`src/rtl/wb_port_scheduler_if.sv`:
```
// wb_port_scheduler_if -- bundle of the ALU-result, load-data and
// register-file write-port signals around wb_port_scheduler.
//   alu_valid/alu_ready/alu_rd/alu_result : ALU result handshake
//   mem_valid/mem_ready/mem_rd/mem_data   : load data handshake (unbuffered)
//   reg_write/write_rd/write_data         : registered register-file write
//   alu_stall                             : ALU FIFO full indication
// master = issuing side (drives valids/payloads), slave = the scheduler.
interface wb_port_scheduler_if;
  logic        alu_valid;
  logic        alu_ready;
  logic [4:0]  alu_rd;
  logic [63:0] alu_result;
  logic        mem_valid;
  logic        mem_ready;
  logic [4:0]  mem_rd;
  logic [63:0] mem_data;
  logic        reg_write;
  logic [4:0]  write_rd;
  logic [63:0] write_data;
  logic        alu_stall;

  modport master (
    output alu_valid, alu_rd, alu_result, mem_valid, mem_rd, mem_data,
    input  alu_ready, mem_ready, reg_write, write_rd, write_data, alu_stall
  );

  modport slave (
    input  alu_valid, alu_rd, alu_result, mem_valid, mem_rd, mem_data,
    output alu_ready, mem_ready, reg_write, write_rd, write_data, alu_stall
  );
endinterface

```
`src/rtl/wb_port_scheduler.sv`:
```
// wb_port_scheduler -- shares one register-file write port between the ALU
// result path (buffered in an ALU_DEPTH-entry FIFO) and the load path
// (unbuffered). Loads normally win; after STARVE_LIMIT consecutive load grants
// with ALU entries waiting, one cycle is reserved for the FIFO head.
// Ports:
//   clk   : single clock, rising edge
//   rst_n : synchronous active-low reset
//   bus   : wb_port_scheduler_if.slave (handshakes and write port)
module wb_port_scheduler #(
  parameter int ALU_DEPTH    = 2,
  parameter int STARVE_LIMIT = 4
) (
  input  logic                 clk,
  input  logic                 rst_n,
  wb_port_scheduler_if.slave   bus
);

  localparam int PTR_W = (ALU_DEPTH > 1) ? $clog2(ALU_DEPTH) : 1;
  localparam int CNT_W = $clog2(ALU_DEPTH + 1);
  localparam int STV_W = $clog2(STARVE_LIMIT + 1);
  localparam logic [CNT_W-1:0] DEPTH_C = CNT_W'(ALU_DEPTH);
  localparam logic [STV_W-1:0] LIMIT_C = STV_W'(STARVE_LIMIT);

  typedef enum logic {NORMAL, ALU_PRIO} state_t;

  typedef struct packed {
    logic [4:0]  rd;
    logic [63:0] data;
  } entry_t;

  state_t           state_q, state_d;
  entry_t           fifo_mem [ALU_DEPTH];
  logic [PTR_W-1:0] rd_ptr_q, wr_ptr_q;
  logic [CNT_W-1:0] count_q;
  logic [STV_W-1:0] starve_q, starve_d;

  logic   empty, full;
  logic   alu_fire, mem_fire;
  logic   grant, enq, deq;
  entry_t grant_entry;

  assign empty = (count_q == '0);
  assign full  = (count_q == DEPTH_C);

  // Grant selection, handshake outputs and next-state logic.
  always_comb begin
    // NOTE: every output of this block gets a default first so no path can
    // leave one unassigned and infer a latch.
    state_d       = state_q;
    starve_d      = starve_q;
    grant         = 1'b0;
    enq           = 1'b0;
    deq           = 1'b0;
    grant_entry   = '{rd: bus.mem_rd, data: bus.mem_data};
    bus.alu_ready = 1'b0;
    bus.mem_ready = 1'b0;
    bus.alu_stall = 1'b0;

    // Handshakes are closed while reset is asserted so in-flight inputs drop.
    if (rst_n) begin
      bus.alu_ready = !full;
      bus.alu_stall = full;
      bus.mem_ready = (state_q == NORMAL);
    end

    alu_fire = bus.alu_valid && bus.alu_ready;
    mem_fire = bus.mem_valid && bus.mem_ready;

    if (mem_fire) begin
      grant    = 1'b1;
      enq      = alu_fire;
      // Only loads that overtake waiting ALU entries count as starvation.
      starve_d = empty ? '0 : starve_q + STV_W'(1);
    end else if (!empty) begin
      grant       = 1'b1;
      deq         = 1'b1;
      enq         = alu_fire;
      grant_entry = fifo_mem[rd_ptr_q];
      starve_d    = '0;
    end else if (alu_fire) begin
      // Empty FIFO: the offered result goes straight to the port.
      grant       = 1'b1;
      grant_entry = '{rd: bus.alu_rd, data: bus.alu_result};
      starve_d    = '0;
    end else begin
      starve_d = '0;
    end

    // ALU_PRIO always lasts exactly one cycle: mem_ready is low there, so the
    // FIFO head is the one granted.
    if (state_q == ALU_PRIO) begin
      state_d = NORMAL;
    end else if (starve_d == LIMIT_C) begin
      state_d = ALU_PRIO;
    end
  end

  always_ff @(posedge clk) begin
    // NOTE: sequential state uses non-blocking assignments so every register
    // samples pre-edge values regardless of statement order.
    if (!rst_n) begin
      state_q <= NORMAL;
    end else begin
      state_q <= state_d;
    end
  end

  always_ff @(posedge clk) begin
    if (!rst_n) begin
      starve_q       <= '0;
      count_q        <= '0;
      rd_ptr_q       <= '0;
      wr_ptr_q       <= '0;
      bus.reg_write  <= 1'b0;
      bus.write_rd   <= '0;
      bus.write_data <= '0;
    end else begin
      starve_q <= starve_d;
      count_q  <= count_q + CNT_W'(enq) - CNT_W'(deq);
      if (enq) wr_ptr_q <= wr_ptr_q + PTR_W'(1);
      if (deq) rd_ptr_q <= rd_ptr_q + PTR_W'(1);
      // x0 is hardwired zero: consume the entry but suppress the write.
      bus.reg_write <= grant && (grant_entry.rd != '0);
      if (grant) begin
        bus.write_rd   <= grant_entry.rd;
        bus.write_data <= grant_entry.data;
      end
    end
  end

  // NOTE: FIFO storage is not reset; count and pointers define validity, so
  // stale contents are never observed.
  always_ff @(posedge clk) begin
    if (enq) fifo_mem[wr_ptr_q] <= '{rd: bus.alu_rd, data: bus.alu_result};
  end

endmodule

```
`src/flat_wrapper.sv`:
```
// flat-port wrapper written by rule: the top's interface ports become plain ports
module wb_port_scheduler_flat 
#(
  parameter int ALU_DEPTH    = 2,
  parameter int STARVE_LIMIT = 4
)
  (clk, rst_n, bus_alu_valid, bus_alu_rd, bus_alu_result, bus_mem_valid, bus_mem_rd, bus_mem_data, bus_alu_ready, bus_mem_ready, bus_reg_write, bus_write_rd, bus_write_data, bus_alu_stall);
  wb_port_scheduler_if bus_i ();
  input  logic clk;
  input  logic rst_n;
  input wire logic [$bits(bus_i.alu_valid)-1:0] bus_alu_valid;
  input wire logic [$bits(bus_i.alu_rd)-1:0] bus_alu_rd;
  input wire logic [$bits(bus_i.alu_result)-1:0] bus_alu_result;
  input wire logic [$bits(bus_i.mem_valid)-1:0] bus_mem_valid;
  input wire logic [$bits(bus_i.mem_rd)-1:0] bus_mem_rd;
  input wire logic [$bits(bus_i.mem_data)-1:0] bus_mem_data;
  output wire logic [$bits(bus_i.alu_ready)-1:0] bus_alu_ready;
  output wire logic [$bits(bus_i.mem_ready)-1:0] bus_mem_ready;
  output wire logic [$bits(bus_i.reg_write)-1:0] bus_reg_write;
  output wire logic [$bits(bus_i.write_rd)-1:0] bus_write_rd;
  output wire logic [$bits(bus_i.write_data)-1:0] bus_write_data;
  output wire logic [$bits(bus_i.alu_stall)-1:0] bus_alu_stall;
  assign bus_i.alu_valid = bus_alu_valid;
  assign bus_i.alu_rd = bus_alu_rd;
  assign bus_i.alu_result = bus_alu_result;
  assign bus_i.mem_valid = bus_mem_valid;
  assign bus_i.mem_rd = bus_mem_rd;
  assign bus_i.mem_data = bus_mem_data;
  assign bus_alu_ready = bus_i.alu_ready;
  assign bus_mem_ready = bus_i.mem_ready;
  assign bus_reg_write = bus_i.reg_write;
  assign bus_write_rd = bus_i.write_rd;
  assign bus_write_data = bus_i.write_data;
  assign bus_alu_stall = bus_i.alu_stall;
  wb_port_scheduler #(.ALU_DEPTH(ALU_DEPTH), .STARVE_LIMIT(STARVE_LIMIT)) u_core (.clk(clk), .rst_n(rst_n), .bus(bus_i));
endmodule
```
`config.mk`:
```
export PLATFORM = asap7
export DESIGN_NAME = wb_port_scheduler_flat
export DESIGN_NICKNAME = d
export VERILOG_FILES = /design/src/rtl/wb_port_scheduler_if.sv /design/src/rtl/wb_port_scheduler.sv /design/src/flat_wrapper.sv
export SDC_FILE = /design/constraint.sdc
export NUM_CORES = 1
export LEC_CHECK = 0
export ABC_AREA = 1
export BUFFER_PORTS_ARGS = -buffer_cell BUFx2_ASAP7_75t_R
export CAP_MARGIN = 40
export CORE_ASPECT_RATIO = 0.9
export CORE_MARGIN = 1.2
export CORE_UTILIZATION = 51
export CORNER = WC
export CTS_CLUSTER_DIAMETER = 15
export DETAILED_ROUTE_END_ITERATION = 6
export PLACE_DENSITY_LB_ADDON = 0.15
export SLEW_MARGIN = 0
export SYNTH_ARGS = -nofsm -noshare
export SYNTH_HDL_FRONTEND = slang
export SYNTH_SLANG_ARGS = --single-unit
export TNS_END_PERCENT = 5
```
`constraint.sdc`:
```
# times in ps, capacitances in fF
create_clock -name clk -period 480 [get_ports clk]
set_clock_uncertainty 15 [all_clocks]
set_input_delay 0 -clock clk [delete_from_list [all_inputs] [get_ports clk]]
set_output_delay 0 -clock clk [all_outputs]
set_load 3 [all_outputs]
```
# After elaboration in Yosys (flattened, before gate mapping)
# Memories as Yosys holds them, arrays and structs flattened. A register that Yosys moved wholly into a read port is not among the register bits.
# Cells that the tools add are included.
# op_classes
addsub,5
n_eq_ne,2
muxes,20
bitwise_logic,2
n_reduce_logical,7
# op_table
operator,count
69-bit two-way mux,3
1-bit two-way mux,15
3-bit two-way mux,2
5-bit nonzero test,1
"3-bit by 1-bit adder with 3-bit output, second input constant",1
"3-bit == test, second input constant",1
1-bit logical AND,3
"1-bit adder, second input constant",2
2-bit by 1-bit adder with 2-bit output,1
"2-bit == test, second input constant",1
2-bit logical NOT,1
1-bit inverter,2
2-bit OR reduction,1
2-bit by 1-bit subtractor with 2-bit output,1
1-bit logical NOT,1
# totals
reg_bits,78
ram_bits,138
output_inout_bits,73
mem_count,1
# memory_table
name,words,word_bits,read_ports,rd_clocked_by_memory_dff,wr,line_no,text
u_core.fifo_mem,2,69,1,1,1,wb_port_scheduler.sv:32,entry_t fifo_mem [ALU_DEPTH];

# Logic depth before layout (Yosys ltp)
# logic_depth
ltp_word,9
mapped_depth,9
mapped_depth_nobuf,8

# Least setup slack after synthesis
# Ideal clock, no wire load.
# synth_path
path_kind,flip-flop to flip-flop
startpoint,register u_core.count_q[0]
endpoint,memory u_core.fifo_mem[1][46] (netlist name)
arrival_time_ps,457.9
required_ps,436.8
path_slack_ps,-21.1
stages_incl_launch_ff,10
cell_sequence,DFFHQNx1 > NAND2x2 > INVx1 > OAI21x1 > INVx3 > OR3x1 > BUFx6f > BUFx12f > NAND2x1 > OA21x2
# synth_between
elab_chain_len,8
word_cells_on_any_way,9
# synth_lines
element,line_no,text
from (decl),wb_port_scheduler.sv:34,logic [CNT_W-1:0] count_q;
from (signal assigned),wb_port_scheduler.sv:119,count_q <= count_q + CNT_W'(enq) - CNT_W'(deq);
2-bit == test,wb_port_scheduler.sv:43,assign full = (count_q == DEPTH_C);
1-bit logical NOT,wb_port_scheduler.sv:61,bus.alu_ready = !full;
1-bit two-way mux,wb_port_scheduler.sv:60,if (rst_n) begin
1-bit logical AND,wb_port_scheduler.sv:66,alu_fire = bus.alu_valid && bus.alu_ready;
1-bit two-way mux,wb_port_scheduler.sv:74,end else if (!empty) begin
1-bit two-way mux (*),wb_port_scheduler.sv:69,if (mem_fire) begin
1-bit two-way mux (*),wb_port_scheduler.sv:134,"if (enq) fifo_mem[wr_ptr_q] <= '{rd: bus.alu_rd, data: bus.alu_result};"
1-bit two-way mux (not written as such) (*),wb_port_scheduler.sv:134,
to (decl),wb_port_scheduler.sv:32,
# Mark *: on every way between the ends. The rest lies on a longest branch, timed or not.

# Worst setup path after layout
# layout_path
startpoint,register u_core.count_q[1]
endpoint,memory u_core.fifo_mem[1][34] (netlist name)
# The elaborated chain is that of the path after synthesis.

==> flow_metrics.env <==
export IMPL_synth_area_leader_cell="DFFHQNx1"
export IMPL_place_hpwl_um=2310
export IMPL_drv_cap=0
export IMPL_port_buffers=214
export IMPL_powerDensity_nw_per_um2=6360
export IMPL_startpoint_type="flip-flop"
export IMPL_start_util_pct=51.6
export IMPL_wl_m4_um=407
export IMPL_startpoint="u_core.count_q[1]"
export IMPL_dpl_cell_count=1465
export IMPL_seq_area_um2=63.3
export IMPL_slew_headroom_pct=31.0
export IMPL_finalPower_mw=1.44
export IMPL_via_per_inst=6.64
export IMPL_hold_start="bus_mem_data[56]"
export IMPL_path_max_fanout=7
export IMPL_p_leak_nw=2730
export IMPL_syn_to_final_growth_pct=49.1
export IMPL_worstPathArrival_ps=570
export IMPL_crit_path_frequent_cell="NAND2x1"
export IMPL_drtPass1Iterations=4
export IMPL_synth_xor_area_share_pct=0.106
export IMPL_tightestPinTransition_ps=221
export IMPL_cts_made_buffers=27
export IMPL_final_nets=2186
export IMPL_drive_gt1_share_pct=60.7
export IMPL_grt_pass1_wl_um=5600
export IMPL_fmax_mhz=2130
export IMPL_clock_latency_ps=141
export IMPL_status="complete, but fails checks"
export IMPL_synth_area_leaders="DFFHQNx1, OA21x2, NAND2x1, AO21x1, AOI221x1"
export IMPL_grt_total_usage_pct=10.9
export IMPL_drc_errors=0
export IMPL_netlist_area_leader_share_pct=41.7
export IMPL_std_cell_rows=60
export IMPL_synth_comb_area_leader="compound AO/OA/AOI/OAI gates"
export IMPL_grt_max_degree=66
export IMPL_critical_path_cell_chain="INVx1, AOI21x1, NAND2x1, OR3x1, BUFx6f, BUFx3, NAND2x1, OA21x2"
export IMPL_synth_adder_area_share_pct=0
export IMPL_cpPeakStageDelay_ps=107
export IMPL_synth_compound_area_share_pct=31.6
export IMPL_cp_slowest_cell="DFFHQNx1"
export IMPL_r2r_start="u_core.count_q[1]"
export IMPL_violations="negative hold slack"
export IMPL_setup_violations=0
export IMPL_place_gp_congestion=0.566
export IMPL_die_area_um2=386
export IMPL_clockBufferDepth=3
export IMPL_wl_m3_um=2310
export IMPL_yosys_area_share_simple_pct=18.2
export IMPL_synth_ff_latch_count=217
export IMPL_antenna_left=0
export IMPL_fp_dieW_um=20.6
export IMPL_cts_tree="done"
export IMPL_ir_drop_v=0.00267
export IMPL_drv_slew=0
export IMPL_cts_root_buf="BUFx4"
export IMPL_holdWs_ps=-57.4
export IMPL_ys_flop_type="DFFHQNx1"
export IMPL_ios=215
export IMPL_cts_sinks=217
export IMPL_fill_cells=1255
export IMPL_netlist_area_um2=152
export IMPL_path_clk_slew_ps=23
export IMPL_multiInputGateArea_um2=75.9
export IMPL_synth_seq_area_share_pct=41.7
export IMPL_finalCritPeriodShare_pct=97.7
export IMPL_avgSynthCellArea_um2=0.132
export IMPL_synth_async_reset_ratio_pct=0
export IMPL_min_path_type="in -> reg"
export IMPL_syn_nets=1289
export IMPL_core_area_um2=294
export IMPL_die_h_um=18.8
export IMPL_antenna_cells=0
export IMPL_critPathRequiredTime_ps=581
export IMPL_grt_pass1_vias=11800
export IMPL_h_tree_depth=1
export IMPL_vias=14500
export IMPL_m2_length_um=1520
export IMPL_synthCells=1147
export IMPL_yosys_cell_types_count=28
export IMPL_min_period_ps=469
export IMPL_yosysWarnings=1
export IMPL_gr_total_overflow=0
export IMPL_layoutNonFillerInstCount=2179
export IMPL_wirelength_um=4460
export IMPL_hold_viol_final=7
export IMPL_drtIter0Drc=260
export IMPL_crit_path_end_kind="flip-flop"
export IMPL_wl_per_cell_um=2.04
export IMPL_critPathKind="reg -> reg"
sequential cells by signal (all words and copies together), names as in the netlist, named ones only:
name and count:
u_core.fifo_mem 138, u_core.bus.write_data 64, u_core.bus.write_rd 5, u_core.starve_q 3, u_core.count_q 2, u_core.bus.reg_write 1, u_core.rd_ptr_q 1, u_core.state_q 1
u_core.wr_ptr_q 1
worst paths after layout:
kind                          endpoint  slack, ps  cells after the start
max             u_core.fifo_mem[1][34]         11                      8
min          u_core.bus.write_data[56]        -57                      5
max reg2reg     u_core.fifo_mem[1][34]         11                      8
min reg2reg   u_core.bus.write_data[1]         71                      1
Yosys cell counts, types with 2 or more instances:
library cell,number
OA211x2,15
AOI22x1,36
AOI221x1,38
NAND2x1,201
AOI211x1,12
INVx1,116
OA21x2,173
OR3x1,2
BUFx12f,4
NOR2x1,30
BUFx3,11
NAND2x2,2
BUFx2,61
NAND3x1,3
AOI21x1,30
DFFHQNx1,217
AND2x2,55
AND3x1,16
BUFx4f,6
BUFx6f,2
OAI21x1,7
AO21x1,104
worst max-delay path, delay by kind of cell, from the launching register on:
| kind | cells | cell delay (ps) |
|---|---|---|
| AOI/OAI and AO/OA | 2 | 66 |
| buffers and inverters | 3 | 117 |
| DFF | 1 | 107 |
| and+or+nand+nor | 3 | 134 |
cells by family (layout without fill, tap and decap cells):
group / after synthesis / in the layout
flops: 217 / 217
xor+xnor: 1 / 1
compound gates: 416 / 416
buf+inv: 202 / 1114
simple gates: 311 / 311
per-stage QoR:
step           TNS [ps]  setup WS, ps  utilization (%)  area, um^2  hold WS, ps
6_report              0          11.2             77.0         226        -57.4
5_1_grt          -0.500        -0.500             77.0         226        -64.4
4_1_cts               0          3.36             67.9         200         -116
3_5_place_dp          0          15.3             58.3         172         28.1
3_3_place_gp          0          23.8             58.3         172         27.0
2_1_floorplan     -1771         -18.7                -         152       -0.761
layout by cell type, fill, tap and decap left out, drive strengths merged:
cell	instances
AO32	1
AOI211	12
OAI21	7
AND3	16
OA211	15
AND2	55
NOR3	1
XNOR2	1
OA21	173
AOI22	36
BUF	996
NOR2	31
AOI21	30
NAND3	3
NAND2	203
OR3	2
AO21	104
AOI221	38
INV	118
DFFHQN	217
final cells by class:
cell class | count | share of cell area [%]
Tap cell | 120 | 1.55
Timing Repair Buffer | 952 | 32.0
Clock buffer | 44 | 2.65
Multi-Input combinational cell | 728 | 33.5
Inverter | 118 | 2.35
Sequential cell | 217 | 28.0
power breakdown:
part / internal (mW) / switching, mW
Sequential: 0.574 / 0.0590
Clock: 0.176 / 0.146
Combinational: 0.283 / 0.201
Total: 1.03 / 0.406
layer usage:
| metal | vias up | track usage [%] |
|---|---|---|
| M7 | - | 0 |
| M4 | 212 | 2.51 |
| M1 | 5625 | - |
| M5 | 2 | 2.97 |
| M2 | 7678 | 25.4 |
| M3 | 943 | 22.0 |
| M6 | 0 | 0 |
timing repair:
action | 4_1_cts | 5_1_grt
gates resized for setup | 0 | 2
setup endpoints to repair | 0 | 41
setup buffers | 0 | 1
hold buffers | 304 | 365
endpoints found under the hold margin | 212 | 144
Power figures use the tool's default switching activity.
